Note: the PDK is modified. The flow below ran on ASAP7 with modified .lib files, in which the cells' delays, pin capacitances and power were randomly rescaled. The results are therefore not those of the original ASAP7. The other PDK files (.lef, .gds, wire RC) are unchanged.

===== src/rtl/aes_share_frontend_pkg.sv =====
// Shared constants, FSM encoding and share-slicing helpers for the AES share frontend.
package aes_share_frontend_pkg;

    localparam int BLK_W      = 128;
    localparam int SEED_W     = 80;
    localparam int PT_MASK_LO = 0;

    typedef enum logic [1:0] {
        ST_IDLE = 2'd0,
        ST_SEED = 2'd1,
        ST_SEND = 2'd2,
        ST_WAIT = 2'd3
    } state_t;

    // Key masks follow the d-1 plaintext masks inside mask_rnd.
    function automatic int key_mask_lo(input int n_sh);
        return BLK_W * (n_sh - 1);
    endfunction

    function automatic int share_lo(input int i);
        return BLK_W * i;
    endfunction

endpackage


===== src/rtl/aes_share_frontend_if.sv =====
// Host and core side streams of the share frontend; slave is the frontend's view.
interface aes_share_frontend_if
    import aes_share_frontend_pkg::*;
#(
    parameter int d     = 2,
    parameter int CNT_W = 16
) ();

    logic                         pt_valid;
    logic                         pt_ready;
    logic [BLK_W-1:0]             pt_data;
    logic [BLK_W-1:0]             key_data;
    logic                         mask_valid;
    logic [2*BLK_W*(d-1)-1:0]     mask_rnd;
    logic                         seed_in_valid;
    logic                         seed_in_ready;
    logic [SEED_W-1:0]            seed_in;
    logic                         ct_valid;
    logic                         ct_ready;
    logic [BLK_W-1:0]             ct_data;
    logic                         core_in_valid;
    logic                         core_in_ready;
    logic [BLK_W*d-1:0]           core_shares_plaintext;
    logic [BLK_W*d-1:0]           core_shares_key;
    logic                         core_seed_valid;
    logic                         core_seed_ready;
    logic [SEED_W-1:0]            core_seed;
    logic                         core_out_valid;
    logic                         core_out_ready;
    logic [BLK_W*d-1:0]           core_shares_ciphertext;
    logic [CNT_W-1:0]             enc_count;

    modport slave (
        input  pt_valid, pt_data, key_data, mask_valid, mask_rnd,
        input  seed_in_valid, seed_in, ct_ready,
        input  core_in_ready, core_seed_ready, core_out_valid, core_shares_ciphertext,
        output pt_ready, seed_in_ready, ct_valid, ct_data,
        output core_in_valid, core_shares_plaintext, core_shares_key,
        output core_seed_valid, core_seed, core_out_ready, enc_count
    );

    modport master (
        output pt_valid, pt_data, key_data, mask_valid, mask_rnd,
        output seed_in_valid, seed_in, ct_ready,
        output core_in_ready, core_seed_ready, core_out_valid, core_shares_ciphertext,
        input  pt_ready, seed_in_ready, ct_valid, ct_data,
        input  core_in_valid, core_shares_plaintext, core_shares_key,
        input  core_seed_valid, core_seed, core_out_ready, enc_count
    );

endinterface


===== src/rtl/aes_share_frontend_sh_xor_recombine.sv =====
// XOR-folds n 128-bit shares into one block.
module sh_xor_recombine
    import aes_share_frontend_pkg::*;
#(
    parameter int N = 2
) (
    input  logic [BLK_W*N-1:0] shares,
    output logic [BLK_W-1:0]   value
);

    always_comb begin
        value = '0;
        for (int i = 0; i < N; i++) begin
            value = value ^ shares[share_lo(i) +: BLK_W];
        end
    end

endmodule


===== src/rtl/aes_share_frontend.sv =====
// Host-side masking adapter for the masked AES core: shares inputs, recombines ciphertext.
//   state | meaning
//   IDLE  | accept seed (priority) or a masked block from the host
//   SEED  | present seed to core until core_seed_ready
//   SEND  | present shared pt/key to core until core_in_ready
//   WAIT  | wait for core ciphertext, stall while output buffer is full
module aes_share_frontend
    import aes_share_frontend_pkg::*;
#(
    parameter int d     = 2,
    parameter int CNT_W = 16
) (
    input  logic              clk,
    input  logic              rst,
    aes_share_frontend_if.slave bus
);

    localparam int KEY_LO = key_mask_lo(d);
    localparam int MSK_W  = BLK_W * (d - 1);

    state_t             state_q, state_d;
    logic [SEED_W-1:0]  seed_q;
    logic [BLK_W*d-1:0] pt_sh_q, key_sh_q;
    logic [BLK_W-1:0]   ct_q, ct_rec, pt_sh0, key_sh0;
    logic               ct_full_q;
    logic [CNT_W-1:0]   cnt_q;
    logic [MSK_W-1:0]   pt_mask, key_mask;
    logic               seed_rdy, pt_rdy, out_rdy;
    logic               seed_fire, pt_fire, core_seed_fire, core_out_fire;

    assign pt_mask  = bus.mask_rnd[PT_MASK_LO +: MSK_W];
    assign key_mask = bus.mask_rnd[KEY_LO +: MSK_W];

    // Share 0 is the data folded with every mask slice, so all d shares XOR back to the data.
    sh_xor_recombine #(.N(d)) u_pt_sh0  (.shares({pt_mask, bus.pt_data}),   .value(pt_sh0));
    sh_xor_recombine #(.N(d)) u_key_sh0 (.shares({key_mask, bus.key_data}), .value(key_sh0));
    sh_xor_recombine #(.N(d)) u_ct_rec  (.shares(bus.core_shares_ciphertext), .value(ct_rec));

    always_comb begin
        state_d  = state_q;
        seed_rdy = 1'b0;
        pt_rdy   = 1'b0;
        out_rdy  = 1'b0;
        unique case (state_q)
            ST_IDLE: begin
                seed_rdy = bus.seed_in_valid;
                pt_rdy   = ~bus.seed_in_valid & bus.mask_valid;
                if (bus.seed_in_valid) begin
                    state_d = ST_SEED;
                end else if (bus.pt_valid && bus.mask_valid) begin
                    state_d = ST_SEND;
                end
            end
            ST_SEED: if (bus.core_seed_ready) state_d = ST_IDLE;
            ST_SEND: if (bus.core_in_ready) state_d = ST_WAIT;
            ST_WAIT: begin
                out_rdy = ~ct_full_q | bus.ct_ready;
                if (bus.core_out_valid && out_rdy) state_d = ST_IDLE;
            end
            default: state_d = ST_IDLE;
        endcase
    end

    assign seed_fire      = seed_rdy & bus.seed_in_valid;
    assign pt_fire        = pt_rdy & bus.pt_valid;
    assign core_seed_fire = (state_q == ST_SEED) & bus.core_seed_ready;
    assign core_out_fire  = out_rdy & bus.core_out_valid;

    always_ff @(posedge clk) begin
        if (rst) begin
            state_q   <= ST_IDLE;
            seed_q    <= '0;
            pt_sh_q   <= '0;
            key_sh_q  <= '0;
            ct_q      <= '0;
            ct_full_q <= 1'b0;
            cnt_q     <= '0;
        end else begin
            state_q <= state_d;
            if (seed_fire) seed_q <= bus.seed_in;
            if (pt_fire) begin
                pt_sh_q  <= {pt_mask, pt_sh0};
                key_sh_q <= {key_mask, key_sh0};
            end
            if (core_seed_fire) begin
                cnt_q <= '0;
            end else if (core_out_fire && cnt_q != '1) begin
                cnt_q <= cnt_q + CNT_W'(1);
            end
            if (core_out_fire) begin
                ct_q      <= ct_rec;
                ct_full_q <= 1'b1;
            end else if (bus.ct_ready) begin
                ct_full_q <= 1'b0;
            end
        end
    end

    assign bus.seed_in_ready         = seed_rdy;
    assign bus.pt_ready              = pt_rdy;
    assign bus.core_out_ready        = out_rdy;
    assign bus.core_in_valid         = (state_q == ST_SEND);
    assign bus.core_seed_valid       = (state_q == ST_SEED);
    assign bus.core_seed             = seed_q;
    assign bus.core_shares_plaintext = pt_sh_q;
    assign bus.core_shares_key       = key_sh_q;
    assign bus.ct_valid              = ct_full_q;
    assign bus.ct_data               = ct_q;
    assign bus.enc_count             = cnt_q;

endmodule


===== src/flat_wrapper.sv =====
// flat-port wrapper written by rule: the top's interface ports become plain ports
module aes_share_frontend_flat import aes_share_frontend_pkg::*;
#(
    parameter int d     = 2,
    parameter int CNT_W = 16
)
  (clk, rst, bus_pt_valid, bus_pt_data, bus_key_data, bus_mask_valid, bus_mask_rnd, bus_seed_in_valid, bus_seed_in, bus_ct_ready, bus_core_in_ready, bus_core_seed_ready, bus_core_out_valid, bus_core_shares_ciphertext, bus_pt_ready, bus_seed_in_ready, bus_ct_valid, bus_ct_data, bus_core_in_valid, bus_core_shares_plaintext, bus_core_shares_key, bus_core_seed_valid, bus_core_seed, bus_core_out_ready, bus_enc_count);
  aes_share_frontend_if #(.d(d), .CNT_W(CNT_W)) bus_i ();
  input  logic clk;
  input  logic rst;
  input wire logic [$bits(bus_i.pt_valid)-1:0] bus_pt_valid;
  input wire logic [$bits(bus_i.pt_data)-1:0] bus_pt_data;
  input wire logic [$bits(bus_i.key_data)-1:0] bus_key_data;
  input wire logic [$bits(bus_i.mask_valid)-1:0] bus_mask_valid;
  input wire logic [$bits(bus_i.mask_rnd)-1:0] bus_mask_rnd;
  input wire logic [$bits(bus_i.seed_in_valid)-1:0] bus_seed_in_valid;
  input wire logic [$bits(bus_i.seed_in)-1:0] bus_seed_in;
  input wire logic [$bits(bus_i.ct_ready)-1:0] bus_ct_ready;
  input wire logic [$bits(bus_i.core_in_ready)-1:0] bus_core_in_ready;
  input wire logic [$bits(bus_i.core_seed_ready)-1:0] bus_core_seed_ready;
  input wire logic [$bits(bus_i.core_out_valid)-1:0] bus_core_out_valid;
  input wire logic [$bits(bus_i.core_shares_ciphertext)-1:0] bus_core_shares_ciphertext;
  output wire logic [$bits(bus_i.pt_ready)-1:0] bus_pt_ready;
  output wire logic [$bits(bus_i.seed_in_ready)-1:0] bus_seed_in_ready;
  output wire logic [$bits(bus_i.ct_valid)-1:0] bus_ct_valid;
  output wire logic [$bits(bus_i.ct_data)-1:0] bus_ct_data;
  output wire logic [$bits(bus_i.core_in_valid)-1:0] bus_core_in_valid;
  output wire logic [$bits(bus_i.core_shares_plaintext)-1:0] bus_core_shares_plaintext;
  output wire logic [$bits(bus_i.core_shares_key)-1:0] bus_core_shares_key;
  output wire logic [$bits(bus_i.core_seed_valid)-1:0] bus_core_seed_valid;
  output wire logic [$bits(bus_i.core_seed)-1:0] bus_core_seed;
  output wire logic [$bits(bus_i.core_out_ready)-1:0] bus_core_out_ready;
  output wire logic [$bits(bus_i.enc_count)-1:0] bus_enc_count;
  assign bus_i.pt_valid = bus_pt_valid;
  assign bus_i.pt_data = bus_pt_data;
  assign bus_i.key_data = bus_key_data;
  assign bus_i.mask_valid = bus_mask_valid;
  assign bus_i.mask_rnd = bus_mask_rnd;
  assign bus_i.seed_in_valid = bus_seed_in_valid;
  assign bus_i.seed_in = bus_seed_in;
  assign bus_i.ct_ready = bus_ct_ready;
  assign bus_i.core_in_ready = bus_core_in_ready;
  assign bus_i.core_seed_ready = bus_core_seed_ready;
  assign bus_i.core_out_valid = bus_core_out_valid;
  assign bus_i.core_shares_ciphertext = bus_core_shares_ciphertext;
  assign bus_pt_ready = bus_i.pt_ready;
  assign bus_seed_in_ready = bus_i.seed_in_ready;
  assign bus_ct_valid = bus_i.ct_valid;
  assign bus_ct_data = bus_i.ct_data;
  assign bus_core_in_valid = bus_i.core_in_valid;
  assign bus_core_shares_plaintext = bus_i.core_shares_plaintext;
  assign bus_core_shares_key = bus_i.core_shares_key;
  assign bus_core_seed_valid = bus_i.core_seed_valid;
  assign bus_core_seed = bus_i.core_seed;
  assign bus_core_out_ready = bus_i.core_out_ready;
  assign bus_enc_count = bus_i.enc_count;
  aes_share_frontend #(.d(d), .CNT_W(CNT_W)) u_core (.clk(clk), .rst(rst), .bus(bus_i));
endmodule

===== config.mk =====
export PLATFORM = asap7
export DESIGN_NAME = aes_share_frontend_flat
export DESIGN_NICKNAME = d
export VERILOG_FILES = /design/src/rtl/aes_share_frontend_pkg.sv /design/src/rtl/aes_share_frontend_if.sv /design/src/rtl/aes_share_frontend_sh_xor_recombine.sv /design/src/rtl/aes_share_frontend.sv /design/src/flat_wrapper.sv
export SDC_FILE = /design/constraint.sdc
export NUM_CORES = 1
export LEC_CHECK = 0
export ABC_CLOCK_PERIOD_IN_PS = 440
export BUFFER_PORTS_ARGS = -buffer_cell BUFx4_ASAP7_75t_R
export CAP_MARGIN = 20
export CORE_AREA = 1 1 53.5 53.7
export CORNER = WC
export CTS_BUF_LIST = BUFx16f_ASAP7_75t_R
export DETAILED_ROUTE_END_ITERATION = 7
export DIE_AREA = 0 0 54.5 54.7
export SYNTH_ARGS = -nofsm -noshare
export SYNTH_HDL_FRONTEND = slang
export SYNTH_HIERARCHICAL = 1
export SYNTH_MINIMUM_KEEP_SIZE = 0
export SYNTH_SLANG_ARGS = --single-unit
export WC_NLDM_LIB_FILES = /design/modified/asap7sc7p5t_AO_RVT_SS_nldm_211120.lib /design/modified/asap7sc7p5t_INVBUF_RVT_SS_nldm_220122.lib /design/modified/asap7sc7p5t_OA_RVT_SS_nldm_211120.lib /design/modified/asap7sc7p5t_SIMPLE_RVT_SS_nldm_211120.lib /design/modified/asap7sc7p5t_SEQ_RVT_SS_nldm_220123.lib

===== constraint.sdc =====
# times in ps, capacitances in fF
create_clock -name clk -period 440 [get_ports clk]
set_input_delay 66 -clock clk [delete_from_list [all_inputs] [get_ports clk]]
set_output_delay 66 -clock clk [all_outputs]
set_load 2 [all_outputs]

===== asap7_excerpts/config.mk =====
# Excerpt of asap7/config.mk
# The design's config.mk overrides what is set with ?=.
export DONT_USE_CELLS          = *x1p*_ASAP7* *xp*_ASAP7*
export DONT_USE_CELLS          += SDF* ICG*
export IO_PLACER_H             ?= M4
export IO_PLACER_V             ?= M5
export MIN_ROUTING_LAYER       ?= M2
export MIN_CLK_ROUTING_LAYER   ?= M4
export MAX_ROUTING_LAYER       ?= M7

===== asap7_excerpts/tech.lef =====
# Excerpt of asap7/lef/asap7_tech_1x_201209.lef
LAYER M2
  TYPE ROUTING ;
  DIRECTION HORIZONTAL ;
  WIDTH 0.018 ;
  PITCH 0.045 0.036 ;
END M2
LAYER M3
  TYPE ROUTING ;
  DIRECTION VERTICAL ;
  PITCH 0.036 ;
  WIDTH 0.018 ;
END M3
LAYER M4
  TYPE ROUTING ;
  DIRECTION HORIZONTAL ;
  PITCH 0.048 ;
  WIDTH 0.024 ;
END M4
LAYER M5
  TYPE ROUTING ;
  DIRECTION VERTICAL ;
  PITCH 0.048 ;
  WIDTH 0.024 ;
END M5
LAYER M6
  TYPE ROUTING ;
  DIRECTION HORIZONTAL ;
  PITCH 0.064 ;
  WIDTH 0.032 ;
END M6
LAYER M7
  TYPE ROUTING ;
  DIRECTION VERTICAL ;
  PITCH 0.064 ;
  WIDTH 0.032 ;
  TYPE ROUTING ;
  DIRECTION VERTICAL ;
END M7
# Excerpt of asap7/lef/asap7sc7p5t_28_R_1x_220121a.lef
SITE asap7sc7p5t
  CLASS CORE ;
  SIZE 0.054 BY 0.270 ;
END asap7sc7p5t

===== asap7_excerpts/setRC.tcl =====
# Excerpt of asap7/setRC.tcl
# kohm/um and fF/um, for estimates until the routed wires are extracted.
set_layer_rc -layer M2 -resistance 4.62311E-02 -capacitance 1.84542E-01
set_layer_rc -layer M3 -resistance 3.63251E-02 -capacitance 1.53955E-01
set_layer_rc -layer M4 -resistance 2.03083E-02 -capacitance 1.89434E-01
set_layer_rc -layer M5 -resistance 1.93005E-02 -capacitance 1.71593E-01
set_layer_rc -layer M6 -resistance 1.18619E-02 -capacitance 1.76146E-01
set_layer_rc -layer M7 -resistance 1.25311E-02 -capacitance 1.47030E-01
set_wire_rc -signal -resistance 3.23151E-02 -capacitance 1.73323E-01
set_wire_rc -clock -resistance 5.13971E-02 -capacitance 1.44549E-01

===== asap7_excerpts/modified/cells.lib =====
/* modified .lib: these are not the original PDK's values */
/* An excerpt, not the whole library; the values are the modified ones that the flow read. It holds,
   for a selection of cell families, the type with the most total area after synthesis of run 1. It
   also covers part of the worst setup path after synthesis of run 1. Some of that path's arcs have
   their delay table, with only the index points near the path's slews and loads. Of an arc's
   conditions, only those that set its delay on the path are kept. The other tables are samples, cut
   to their first index points. Units and nominal conditions, the same in each file, are given once.
   Other cells, attributes and tables are omitted. */
/* /design/modified/asap7sc7p5t_AO_RVT_SS_nldm_211120.lib (modified) */
library (asap7sc7p5t_AO_RVT_SS_nldm_211120) {
  delay_model : table_lookup;
  capacitive_load_unit (1,ff);
  leakage_power_unit : "1pW";
  time_unit : "1ps";
  voltage_unit : "1V";
  nom_voltage : 0.63;
  lu_table_template (delay_template_7x7_x1) {
    variable_1 : input_net_transition;
    variable_2 : total_output_net_capacitance;
  }
  cell (AO21x1_ASAP7_75t_R) {
    area : 0.08748;
    leakage_power () {
      value : 1021.16;
    }
    pin (Y) {
      direction : output;
      function : "(A1 * A2) + (B)";
      timing () {
        related_pin : "A2";
        timing_sense : positive_unate;
        timing_type : combinational;
        cell_rise (delay_template_7x7_x1) {
          index_1 ("40, 80, 160");
          index_2 ("0.72, 1.44");
          values ( \
            "24.3604, 28.0395", \
            "29.6203, 33.3691", \
            "37.2019, 41.0685" \
          );
        }
      }
    }
    pin (A1) {
      direction : input;
      capacitance : 0.493926;
    }
    pin (A2) {
      direction : input;
      capacitance : 0.507122;
    }
    pin (B) {
      direction : input;
      capacitance : 0.507975;
    }
  }
}
/* /design/modified/asap7sc7p5t_INVBUF_RVT_SS_nldm_220122.lib (modified) */
library (asap7sc7p5t_INVBUF_RVT_SS_nldm_211120) {
  lu_table_template (delay_template_7x7_x1) {
    variable_1 : input_net_transition;
    variable_2 : total_output_net_capacitance;
  }
  cell (BUFx2_ASAP7_75t_R) {
    area : 0.0729;
    pin (Y) {
      direction : output;
      function : "A";
      timing () {
        related_pin : "A";
        timing_sense : positive_unate;
        timing_type : combinational;
        cell_rise (delay_template_7x7_x1) {
          index_1 ("20, 40, 80");
          index_2 ("1.44, 2.88, 5.76");
          values ( \
            "29.2991, 34.467, 43.9431", \
            "35.968, 41.156, 50.6409", \
            "45.9556, 51.2898, 60.899" \
          );
        }
      }
    }
    pin (A) {
      direction : input;
      capacitance : 0.400135;
    }
  }
  cell (BUFx3_ASAP7_75t_R) {
    area : 0.08748;
    leakage_power () {
      value : 1838.75;
    }
    pin (Y) {
      direction : output;
      function : "A";
      timing () {
        related_pin : "A";
        timing_sense : positive_unate;
        timing_type : combinational;
        cell_rise (delay_template_7x7_x1) {
          index_1 ("10, 20, 40");
          index_2 ("1.44, 2.88, 5.76");
          values ( \
            "22.9171, 26.6008, 33.1708", \
            "26.6002, 30.2596, 36.8205", \
            "33.1716, 36.8731, 43.4045" \
          );
        }
      }
    }
    pin (A) {
      direction : input;
      capacitance : 0.464289;
    }
  }
  cell (BUFx6f_ASAP7_75t_R) {
    area : 0.1458;
    pin (Y) {
      direction : output;
      function : "A";
      timing () {
        related_pin : "A";
        timing_sense : positive_unate;
        timing_type : combinational;
        cell_rise (delay_template_7x7_x1) {
          index_1 ("5, 10, 20, 40, 80");
          index_2 ("2.88, 5.76, 11.52");
          values ( \
            "20.1228, 23.8349, 30.421", \
            "21.9867, 25.7619, 32.2931", \
            "25.5685, 29.2496, 35.7799", \
            "32.0257, 35.6834, 42.3078", \
            "41.1239, 44.9722, 51.6907" \
          );
        }
      }
    }
    pin (A) {
      direction : input;
      capacitance : 0.8842;
    }
  }
  cell (INVx1_ASAP7_75t_R) {
    area : 0.04374;
    leakage_power () {
      value : 318.221;
    }
    pin (Y) {
      direction : output;
      function : "!A";
      timing () {
        related_pin : "A";
        timing_sense : negative_unate;
        timing_type : combinational;
        cell_rise (delay_template_7x7_x1) {
          index_1 ("5, 10, 20");
          index_2 ("0.72, 1.44, 2.88");
          values ( \
            "10.8303, 15.9394, 26.0278", \
            "12.759, 17.9034, 28.0033", \
            "16.5789, 21.8314, 31.954" \
          );
        }
      }
    }
    pin (A) {
      direction : input;
      capacitance : 0.590341;
    }
  }
}
/* /design/modified/asap7sc7p5t_OA_RVT_SS_nldm_211120.lib (modified) */
library (asap7sc7p5t_OA_RVT_SS_nldm_211120) {
  lu_table_template (delay_template_7x7_x1) {
    variable_1 : input_net_transition;
    variable_2 : total_output_net_capacitance;
  }
  power_lut_template (power_template_7x7_x1) {
    variable_1 : input_transition_time;
    variable_2 : total_output_net_capacitance;
  }
  cell (OA211x2_ASAP7_75t_R) {
    area : 0.11664;
    leakage_power () {
      value : 2020.25;
    }
    pin (Y) {
      direction : output;
      function : "(A1 * B * C) + (A2 * B * C)";
      timing () {
        related_pin : "B";
        timing_sense : positive_unate;
        timing_type : combinational;
        when : "(A1 * !A2 * C)";
        cell_rise (delay_template_7x7_x1) {
          index_1 ("5, 10");
          index_2 ("1.44, 2.88");
          values ( \
            "37.6948, 43.9951", \
            "39.0512, 45.378" \
          );
        }
      }
      internal_power () {
        related_pin : "C";
        when : "(!A1 * A2 * B)";
        rise_power (power_template_7x7_x1) {
          index_1 ("5, 10");
          index_2 ("1.44, 2.88, 5.76");
          values ( \
            "0.188907, 0.193858, 0.200896", \
            "0.188019, 0.192984, 0.200088" \
          );
        }
      }
    }
    pin (A1) {
      direction : input;
      capacitance : 0.398216;
    }
    pin (A2) {
      direction : input;
      capacitance : 0.423635;
    }
    pin (B) {
      direction : input;
      capacitance : 0.321149;
    }
    pin (C) {
      direction : input;
      capacitance : 0.330137;
    }
  }
}
/* /design/modified/asap7sc7p5t_SIMPLE_RVT_SS_nldm_211120.lib (modified) */
library (asap7sc7p5t_SIMPLE_RVT_SS_nldm_211120) {
  lu_table_template (delay_template_7x7_x1) {
    variable_1 : input_net_transition;
    variable_2 : total_output_net_capacitance;
  }
  power_lut_template (power_template_7x7_x1) {
    variable_1 : input_transition_time;
    variable_2 : total_output_net_capacitance;
  }
  cell (AND3x1_ASAP7_75t_R) {
    area : 0.08748;
    leakage_power () {
      value : 1326.86;
    }
    pin (Y) {
      direction : output;
      function : "(A * B * C)";
    }
    pin (A) {
      direction : input;
      capacitance : 0.460881;
    }
    pin (B) {
      direction : input;
      capacitance : 0.429352;
    }
    pin (C) {
      direction : input;
      capacitance : 0.428688;
    }
  }
  cell (AND4x1_ASAP7_75t_R) {
    area : 0.10206;
    pin (Y) {
      direction : output;
      function : "(A * B * C * D)";
      timing () {
        related_pin : "B";
        timing_sense : positive_unate;
        timing_type : combinational;
        cell_rise (delay_template_7x7_x1) {
          index_1 ("20, 40, 80");
          index_2 ("0.72, 1.44, 2.88");
          values ( \
            "28.9664, 33.2527, 40.3856", \
            "32.0803, 36.2679, 43.3875", \
            "37.4172, 41.7652, 49.0637" \
          );
        }
      }
    }
    pin (A) {
      direction : input;
      capacitance : 0.464571;
    }
    pin (B) {
      direction : input;
      capacitance : 0.42919;
    }
    pin (C) {
      direction : input;
      capacitance : 0.42614;
    }
    pin (D) {
      direction : input;
      capacitance : 0.442244;
    }
  }
  cell (NAND3x1_ASAP7_75t_R) {
    area : 0.16038;
    leakage_power () {
      value : 742.976;
    }
    pin (Y) {
      direction : output;
      function : "(!A) + (!B) + (!C)";
      timing () {
        related_pin : "A";
        timing_sense : negative_unate;
        timing_type : combinational;
        cell_rise (delay_template_7x7_x1) {
          index_1 ("5, 10");
          index_2 ("0.72, 1.44, 2.88");
          values ( \
            "10.7895, 14.6356, 21.7563", \
            "11.8987, 15.6792, 23.0215" \
          );
        }
      }
    }
    pin (A) {
      direction : input;
      capacitance : 1.07272;
    }
    pin (B) {
      direction : input;
      capacitance : 1.04229;
    }
    pin (C) {
      direction : input;
      capacitance : 0.996159;
    }
  }
  cell (NOR3x1_ASAP7_75t_R) {
    area : 0.16038;
    leakage_power () {
      value : 1607.79;
    }
    pin (Y) {
      direction : output;
      function : "(!A * !B * !C)";
      timing () {
        related_pin : "A";
        timing_sense : negative_unate;
        timing_type : combinational;
        cell_rise (delay_template_7x7_x1) {
          index_1 ("5, 10, 20");
          index_2 ("0.72, 1.44, 2.88");
          values ( \
            "15.147, 20.3956, 30.6019", \
            "16.3086, 21.6142, 31.8756", \
            "19.1432, 24.3017, 34.6768" \
          );
        }
      }
    }
    pin (A) {
      direction : input;
      capacitance : 1.16245;
    }
    pin (B) {
      direction : input;
      capacitance : 1.12682;
    }
    pin (C) {
      direction : input;
      capacitance : 1.08441;
    }
  }
  cell (OR2x2_ASAP7_75t_R) {
    area : 0.08748;
    leakage_power () {
      value : 1274.9;
    }
    pin (Y) {
      direction : output;
      function : "(A) + (B)";
      timing () {
        related_pin : "A";
        timing_sense : positive_unate;
        timing_type : combinational;
        cell_rise (delay_template_7x7_x1) {
          index_1 ("5, 10");
          index_2 ("1.44, 2.88");
          values ( \
            "20.1436, 24.241", \
            "21.5977, 25.6912" \
          );
        }
      }
    }
    pin (A) {
      direction : input;
      capacitance : 0.425731;
    }
    pin (B) {
      direction : input;
      capacitance : 0.438139;
    }
  }
  cell (XOR2x1_ASAP7_75t_R) {
    area : 0.17496;
    leakage_power () {
      value : 1824.3;
    }
    pin (Y) {
      direction : output;
      function : "(A * !B) + (!A * B)";
      timing () {
        related_pin : "A";
        timing_sense : positive_unate;
        timing_type : combinational;
        when : "!B";
        cell_rise (delay_template_7x7_x1) {
          index_1 ("5, 10, 20");
          index_2 ("0.72, 1.44");
          values ( \
            "22.5427, 27.111", \
            "24.1762, 28.7424", \
            "27.4465, 31.9586" \
          );
        }
      }
      internal_power () {
        related_pin : "B";
        when : "!A";
        rise_power (power_template_7x7_x1) {
          index_1 ("5, 10, 20");
          index_2 ("0.72, 1.44");
          values ( \
            "0.292678, 0.293173", \
            "0.28556, 0.286242", \
            "0.266964, 0.267382" \
          );
        }
      }
    }
    pin (A) {
      direction : input;
      capacitance : 0.97123;
    }
    pin (B) {
      direction : input;
      capacitance : 0.976536;
    }
  }
}
/* /design/modified/asap7sc7p5t_SEQ_RVT_SS_nldm_220123.lib (modified) */
library (asap7sc7p5t_SEQ_RVT_SS_nldm_220123) {
  lu_table_template (delay_template_7x7) {
    variable_1 : input_net_transition;
    variable_2 : total_output_net_capacitance;
  }
  power_lut_template (passive_power_template_7x1) {
    variable_1 : input_transition_time;
  }
  cell (DFFHQNx1_ASAP7_75t_R) {
    area : 0.2916;
    leakage_power () {
      value : 2959.35;
    }
    pin (QN) {
      direction : output;
      function : "IQN";
      timing () {
        related_pin : "CLK";
        timing_sense : non_unate;
        timing_type : rising_edge;
        cell_rise (delay_template_7x7) {
          index_1 ("5, 10");
          index_2 ("0.72, 1.44, 2.88");
          values ( \
            "71.6492, 79.5961, 92.6087", \
            "73.5285, 81.47, 94.4887" \
          );
        }
      }
    }
    pin (CLK) {
      direction : input;
      capacitance : 0.348378;
      internal_power () {
        when : "(!D * !QN)";
        fall_power (passive_power_template_7x1) {
          index_1 ("5, 10");
          values ( \
            "0.618284, 0.615403" \
          );
        }
      }
    }
    pin (D) {
      direction : input;
      capacitance : 0.409286;
    }
    ff (IQN,IQNN) {
      clocked_on : "CLK";
      next_state : "!D";
    }
  }
}

# results with the modified .lib
The excerpt's cells in the synthesized netlist of run 1
instances and area
  library cell      count  area of all instances (um2)
  DFFHQNx1          739    215.492
  OA211x2           722    84.214
  XOR2x1            384    67.185
  BUFx3             528    46.189
  AO21x1            520    45.490
  BUFx2             470    34.263
  INVx1             742    32.455
  OR2x2             210    18.371
  AND3x1            11     0.962
  BUFx6f            6      0.875
  NOR3x1            4      0.642
  NAND3x1           2      0.321
  AND4x1            1      0.102
  other types (17)  63     7.188
  total             4,402  553.748

Worst setup path after synthesis of run 1, arc by arc
No wires, ideal clock.

start of the path
  kind = register to register
  clock arrival at the launching flip-flop = 0.0 ps

arcs
  library cell  pins       transitions   input transition (ps)  fanout  load (fF)  cell delay (ps)
  DFFHQNx1      CLK to QN  rise to rise  0.0                    1       0.88       71.6
  BUFx6f        A to Y     rise to rise  31.8                   9       6.97       34.4
  AND4x1        B to Y     rise to rise  22.6                   1       0.88       30.3
  BUFx6f        A to Y     rise to rise  16.5                   10      5.62       27.8
  BUFx3         A to Y     rise to rise  19.2                   10      4.51       33.7
  BUFx2         A to Y     rise to rise  27.2                   10      5.07       44.1
  AO21x1        A2 to Y    rise to rise  40.8                   1       0.32       22.4
  OA211x2       B to Y     rise to rise  9.0                    1       0.46       34.5
  BUFx3         A to Y     rise to rise  15.4                   1       0.41       22.3

end of the path
  arrival = 321.2 ps
  data required time = 411.8 ps
  path slack = 90.6 ps

# results with the modified .lib
==> out/results.tsv, run 1 <==
stage	metric	value	unit
yosys	combined area of all synthesized cells	554	um^2
timing	Tcrit/Tclk final	95.6	%
critical_path	largest fanout on the critical path	32	
clock_tree	number of clock sinks	739	
clock_tree	clk buf depth	3	
hold_path	class of the most critical hold timing path	in2reg	
placement	placer's final routability congestion estimate	0.738	
yosys	proportion of synthesized flip-flops having asynchronous set or reset	0	%
yosys	most common cell in the netlist	INVx1_ASAP7_75t_R	
layout	final cell utilization of the core	26.1	%
yosys	dominant register cell in the synthesized netlist	DFFHQNx1_ASAP7_75t_R	
clock_tree	clock tree from TritonCTS	done	
floorplan	num rows	194	
placement	port buffer count	1598	
timing	endpoints failing hold	0	
routing	post-detailed-route DRC marker count	0	
yosys	Synth Warn #	36	
power	static leakage	7940	nW
floorplan	initial standard-cell utilization of the core	20.2	%
timing	tightest slew margin relative to the limit	20.7	%
critical_path	critical path endpoint category	flop	
power	ratio of total power to cell area	6560	mW/mm^2
timing	Worst Hold Slack	15.5	ps
global_route	overall routing resource usage	10.2	%
yosys	top post-synthesis cells by area	DFFHQNx1_ASAP7_75t_R 39%, OA211x2_ASAP7_75t_R 15%, XOR2x1_ASAP7_75t_R 12%	
timing	min Tclk post-route	421	ps
routing	vias per std cell	7.13	
timing	setup repair after global routing missed its margin	no	
floorplan	Die Area	0.00298	mm^2
critical_path	Critical Path AT	510	ps
yosys	synthesized instance count	4402	
layout	multi-input combinational cell area	223	um^2
timing	pins over their slew limit	0	
clock_tree	Worst-path clk slew	18	ps
routing	final antenna-violating net count	0	
routing	total via count in the routed design	44100	
clock_tree	TritonCTS Buffers	51	
critical_path	required arrival time at the worst endpoint	529	ps
global_route	GR Util M4	7.69	%
yosys	Commonest cells post-synth	742 x INVx1_ASAP7_75t_R, 739 x DFFHQNx1_ASAP7_75t_R, 722 x OA211x2_ASAP7_75t_R	
critical_path	CP Class	reg2reg	
layout	net count of the finished layout	6412	
placement	area after detailed placement	668	um^2
yosys	largest area contributor in the synthesized netlist	DFFHQNx1_ASAP7_75t_R	
global_route	final global-route overflow total	0	
placement	post-place setup slack	22.5	ps
clock_tree	level count of the clock H-tree	2	
routing	Pre-antenna DRT Iters	5	
routing	sum of routed wire length over all layers	26600	um
status	outcome	finished, final reports clean	
routing	starting DRC count in detailed routing	1298	
timing	transition time at the pin with the least slew margin	254	ps
critical_path	Worst setup SP type	flop	
floorplan	height of the die	54.7	um
layout	flip-flop and latch area	215	um^2
layout	Diodes inserted	0	
layout	Area growth syn-to-layout	29.3	%
layout	fraction of final layout cells with drive strength greater than 1	56.3	%
timing	fin worst setup slack	19.2	ps
timing	number of setup violations in the final report	0	
global_route	global-route wire length before repair	34000	um
yosys	count of different cell masters after synthesis	30	
yosys	FF+latch count, synth	739	
global_route	M2 routing resource usage after global routing	20.6	%
global_route	largest net degree at the start of global routing	84	
yosys	share of the yosys chip area belonging to registers	38.9	%
global_route	via count of the first global-routing pass	39600	
clock_tree	Clock Root Buffer	BUFx16f_ASAP7_75t_R	
yosys	average footprint of a synthesized cell	0.126	um^2
floorplan	chip width	54.5	um
floorplan	number of I/O pins	1599	
clock_tree	clock insertion delay at the later pin of the skew report	112	ps
power	Worst IR Drop VDD	2.75	mV
layout	summed area of non-filler cells in the final layout	716	um^2
global_route	global-route M3 utilization	17.5	%
flow_run	max cap viols	0	
routing	per-cell routed wire length	4.30	um
floorplan	placeable core region	0.00275	mm^2
yosys	portion of synthesized cell area occupied by the leading cell type	38.9	%
placement	post-detail-place hpwl	22800	um
layout	Filler cells	11500	
timing	Layout Skew	10.3	ps
timing	maximum clock frequency	2380	MHz
global_route	Top Usage Layer GRT	M2	
yosys	syn nets	5259	
-- final timing paths --
kind / cells after the start / slack, ps / to / from
max: 7 / 19 / u_core/bus.core_shares_plaintext[215] / u_core/state_q[1]
min: 3 / 16 / u_core/bus.ct_valid / rst
max reg2reg: 7 / 19 / u_core/bus.core_shares_plaintext[215] / u_core/state_q[1]
min reg2reg: 1 / 86 / u_core/bus.enc_count[15] / u_core/bus.enc_count[15]
-- final cells by class --
type	count	share of cell area (%)
repair buffers	2117	29.1
well taps	584	2.38
clock buffers	55	2.46
multi-input cells	1901	31.1
clock inverters	40	0.330
inverters	744	4.56
flip-flops and latches	739	30.1
repair inverters	1	0.00815
-- registers in the layout (all words and copies together) (netlist names) --
| signal | flops |
|---|---|
| u_core/bus.core_shares_key | 256 |
| u_core/bus.core_shares_plaintext | 256 |
| u_core/bus.ct_data | 128 |
| u_core/bus.core_seed | 80 |
| u_core/bus.enc_count | 16 |
| u_core/state_q | 2 |
| u_core/bus.ct_valid | 1 |
-- per-stage QoR --
stage / total power [mW] / instances / TNS [ps]
CTS: 4.70 / 6173 / -32.7
global route: 4.79 / 6181 / 0
finish: 4.69 / 6181 / 0
floorplan: 3.13 / 4402 / 0
detailed placement: 3.49 / 5702 / 0
global placement: 3.49 / 5702 / 0
-- logic make-up (layout without fill, tap and decap cells) --
family	after synthesis	in the layout	share of synthesized area (%)
simple gates	257	257	4.22
compound gates	1254	1254	23.7
flops	739	739	38.9
xor+xnor	390	390	12.3
buf+inv	1762	2957	20.9
-- where the power goes --
part / switching (mW) / internal [mW] / total [mW]
registers: 0.0239 / 2.35 / 2.37
logic: 0.426 / 0.687 / 1.12
clock network: 0.530 / 0.674 / 1.20
-- critical path, stage by stage (launching register included) --
cell and delay, ps:
DFFHQNx1_ASAP7_75t_R 85, BUFx3_ASAP7_75t_R 34, AND4x1_ASAP7_75t_R 31, BUFx6f_ASAP7_75t_R 35
BUFx6f_ASAP7_75t_R 41, BUFx6f_ASAP7_75t_R 62, AO21x1_ASAP7_75t_R 28, OA211x2_ASAP7_75t_R 37
-- repair_timing --
item | CTS | global route
endpoints found under the hold margin | 374 | 0
hold buffers | 375 | 0
cloned | 1 | 0
pin swaps | 0 | 2
resized for setup | 3 | 3
setup endpoints to repair | 3 | 1
setup buffers | 2 | 8
-- routing by layer --
metal / routed length [um] / part of all wire [%] / vias up
M3: 10700 / 40 / 4194
M4: 4620 / 17 / 1056
M1: - / - / 15200
M7: 1 / 0.0038 / -
M2: 8920 / 34 / 23500
M5: 2300 / 8.7 / 24
M6: 74 / 0.28 / 12
-- placed cells by master (no fill, tap or decap), drive strengths merged, types with 6 or more instances in the layout --
cell type	Yosys	routed
AO21	520	520
AND2	7	7
NOR2	7	7
XOR2	384	384
AND3	11	11
OA211	722	722
XNOR2	6	6
INV	744	785
OR2	210	210
DFFHQN	739	739
BUF	1018	2172
No activity file was read; power rests on OpenSTA's default activity.
==> run 2: changes to the inputs <==
--- a/config.mk
+++ b/config.mk
@@ -6,13 +6,14 @@
 export NUM_CORES = 1
 export LEC_CHECK = 0
 export ABC_CLOCK_PERIOD_IN_PS = 440
-export BUFFER_PORTS_ARGS = -buffer_cell BUFx4_ASAP7_75t_R
 export CAP_MARGIN = 20
-export CORE_AREA = 1 1 53.5 53.7
+export CORE_AREA = 1 1 53.8 54
 export CORNER = WC
 export CTS_BUF_LIST = BUFx16f_ASAP7_75t_R
 export DETAILED_ROUTE_END_ITERATION = 7
-export DIE_AREA = 0 0 54.5 54.7
+export DIE_AREA = 0 0 54.8 55
+export DONT_BUFFER_PORTS = 1
+export SLEW_MARGIN = 20
 export SYNTH_ARGS = -nofsm -noshare
 export SYNTH_HDL_FRONTEND = slang
 export SYNTH_HIERARCHICAL = 1
# results with the modified .lib
==> out/results.tsv, run 2 (same netlist as run 1, synthesis figures left out) <==
stage	metric	value	unit
routing	starting DRC count in detailed routing	1058	
critical_path	Critical Path AT	555	ps
floorplan	number of I/O pins	1599	
critical_path	required arrival time at the worst endpoint	545	ps
layout	most common library cell in the layout ignoring fill and taps	BUFx2_ASAP7_75t_R	
global_route	via count of the first global-routing pass	33500	
timing	setup repair after global routing missed its margin	yes	
critical_path	critical path endpoint category	flop	
floorplan	Die Area	0.00301	mm^2
critical_path	source of the critical timing path	bus_pt_valid	
layout	Filler cells	11100	
placement	area after detailed placement	500	um^2
global_route	overall routing resource usage	9.96	%
critical_path	capturing point of the worst reg2reg path	u_core/bus.core_shares_key[77]	
routing	final antenna-violating net count	0	
clock_tree	clock tree from TritonCTS	done	
critical_path	R2R cell count	7	
timing	Worst Hold Slack	7.92	ps
critical_path	cell chain of the critical path	BUFx24 > BUFx24 > BUFx24 > AO21x1 > OA211x2 > BUFx2	
critical_path	Worst setup SP type	input pin	
placement	port buffer count	0	
clock_tree	clk buf depth	3	
timing	transition time at the pin with the least slew margin	228	ps
timing	Layout Skew	18.6	ps
clock_tree	TritonCTS Buffers	51	
layout	fraction of final layout cells with drive strength greater than 1	50.1	%
hold_path	class of the most critical hold timing path	in2reg	
status	violations in the final reports	setup timing	
clock_tree	clock insertion delay at the later pin of the skew report	122	ps
power	static leakage	5830	nW
floorplan	placeable core region	0.00279	mm^2
power	ratio of total power to cell area	7450	mW/mm^2
floorplan	initial standard-cell utilization of the core	19.8	%
critical_path	total stage count of the critical path	6	
timing	maximum clock frequency	2220	MHz
routing	total via count in the routed design	41800	
critical_path	slowest CP cell	BUFx24_ASAP7_75t_R	
status	outcome	complete, but fails checks	
layout	final cell utilization of the core	22.2	%
critical_path	maximum cell stage delay along the critical path	80	ps
timing	pins over their slew limit	0	
layout	most used cells in the layout excluding fill and tap cells	1,297 x BUFx2_ASAP7_75t_R, 748 x INVx1_ASAP7_75t_R, 739 x DFFHQNx1_ASAP7_75t_R	
routing	sum of routed wire length over all layers	26800	um
critical_path	Crit path top cell by count	BUFx24_ASAP7_75t_R	
floorplan	height of the die	55	um
global_route	global-route wire length before repair	33000	um
clock_tree	Clock Root Buffer	BUFx16f_ASAP7_75t_R	
global_route	final global-route overflow total	0	
clock_tree	number of clock sinks	739	
power	Design Power	4.62	mW
floorplan	chip width	54.8	um
floorplan	num rows	196	
timing	tightest slew margin relative to the limit	28.8	%
layout	net count of the finished layout	5692	
power	Worst IR Drop VDD	3.21	mV
routing	post-detailed-route DRC marker count	0	
timing	Tcrit/Tclk final	102	%
placement	placer's final routability congestion estimate	0.748	
critical_path	CP Class	in2reg	
timing	setup TNS	-10.0	ps
critical_path	Critical path destination	u_core/bus.core_shares_plaintext[159]	
timing	fin worst setup slack	-10.0	ps
routing	vias per std cell	7.65	
layout	Area growth syn-to-layout	12.0	%
routing	Pre-antenna DRT Iters	6	
global_route	largest net degree at the start of global routing	184	
critical_path	Worst R2R Start	u_core/state_q[0]	
clock_tree	Worst-path clk slew	19	ps
placement	post-detail-place hpwl	22300	um
routing	per-cell routed wire length	4.91	um
timing	number of setup violations in the final report	1	
critical_path	Worst R2R Setup Slack	5	ps
flow_run	max cap viols	0	
layout	Diodes inserted	0	
layout	summed area of non-filler cells in the final layout	620	um^2
critical_path	largest fanout on the critical path	149	
clock_tree	level count of the clock H-tree	2	
timing	min Tclk post-route	450	ps
critical_path	count of buffering cells on the critical path with inverters included	4	
critical_path	Top delay family on crit path	buffers and inverters	
timing	endpoints failing hold	0	
[run 2: cell count changes in the layout (fill, tap and decap cells not counted), sizes merged]
cell and delta:
BUF -715, CKINVDC +8, INV -12
[run 2: what timing repair did]
item                                    CTS  global route
endpoints found under the setup margin    1            52
setup buffers                             6             1
gates resized for setup                  10             7
pin swaps                                 1             1
gates cloned                              1             0
hold buffers                            835           462
hold endpoints to repair                734           375
[run 2: layout make-up]
cell class	instances	area (um^2)	area share [%]
multi-input combinational	1901	223	35.9
timing repair inverter	1	0.0583	0.00940
sequential	739	215	34.7
clock inverter	36	4.33	0.698
tap	590	17.2	2.77
inverter	744	32.7	5.27
timing repair buffer	1397	109	17.5
clock buffer	60	19.2	3.10
[run 2: worst min path at each step]
stage               slack (ps)                       startpoint  cells past startpoint                               endpoint
floorplan                   78         u_core/bus.enc_count[15]                      1               u_core/bus.enc_count[15]
finish                       8                 bus_mask_rnd[32]                      2  u_core/bus.core_shares_plaintext[160]
global placement            64                              rst                      1                      u_core/state_q[0]
detailed placement          64                              rst                      1                      u_core/state_q[0]
CTS                        -30                bus_seed_in_valid                      4                      u_core/state_q[0]
global route              -0.2  bus_core_shares_ciphertext[250]                      3                u_core/bus.ct_data[122]
[run 2: power by group]
group | leakage (nW) | switching, mW | total [mW] | internal, mW
Sequential | 1820 | 0.0242 | 2.37 | 2.34
Clock | 294 | 0.559 | 1.30 | 0.741
Combinational | 3720 | 0.415 | 0.953 | 0.534
Total | 5830 | 0.999 | 4.62 | 3.62
[run 2: routing by layer]
layer / routed length [um] / vias up / part of all wire, % / global-route usage, %
M4: 5640 / 1298 / 21 / 9.96
M5: 2580 / 138 / 9.6 / 5.64
M2: 7970 / 21600 / 30 / 18.2
M7: 18 / - / 0.067 / 0
M3: 10400 / 4867 / 39 / 16.1
M1: - / 13900 / - / -
M6: 248 / 14 / 0.92 / 0.548
[run 2: per-stage QoR]
stage	cells	setup WS, ps
floorplan	4402	90.6
global placement	4065	35.7
detailed placement	4065	-19.3
CTS	5003	-17.4
global route	5468	-3.12
finish	5468	-10.0
[run 2: worst reg2reg max path, stage by stage (launching register included)]
cell                  delay (ps)
DFFHQNx1_ASAP7_75t_R          85
BUFx3_ASAP7_75t_R             32
AND4x1_ASAP7_75t_R            30
BUFx6f_ASAP7_75t_R            31
BUFx6f_ASAP7_75t_R            41
BUFx6f_ASAP7_75t_R            56
AO21x1_ASAP7_75t_R            89
OA211x2_ASAP7_75t_R           40
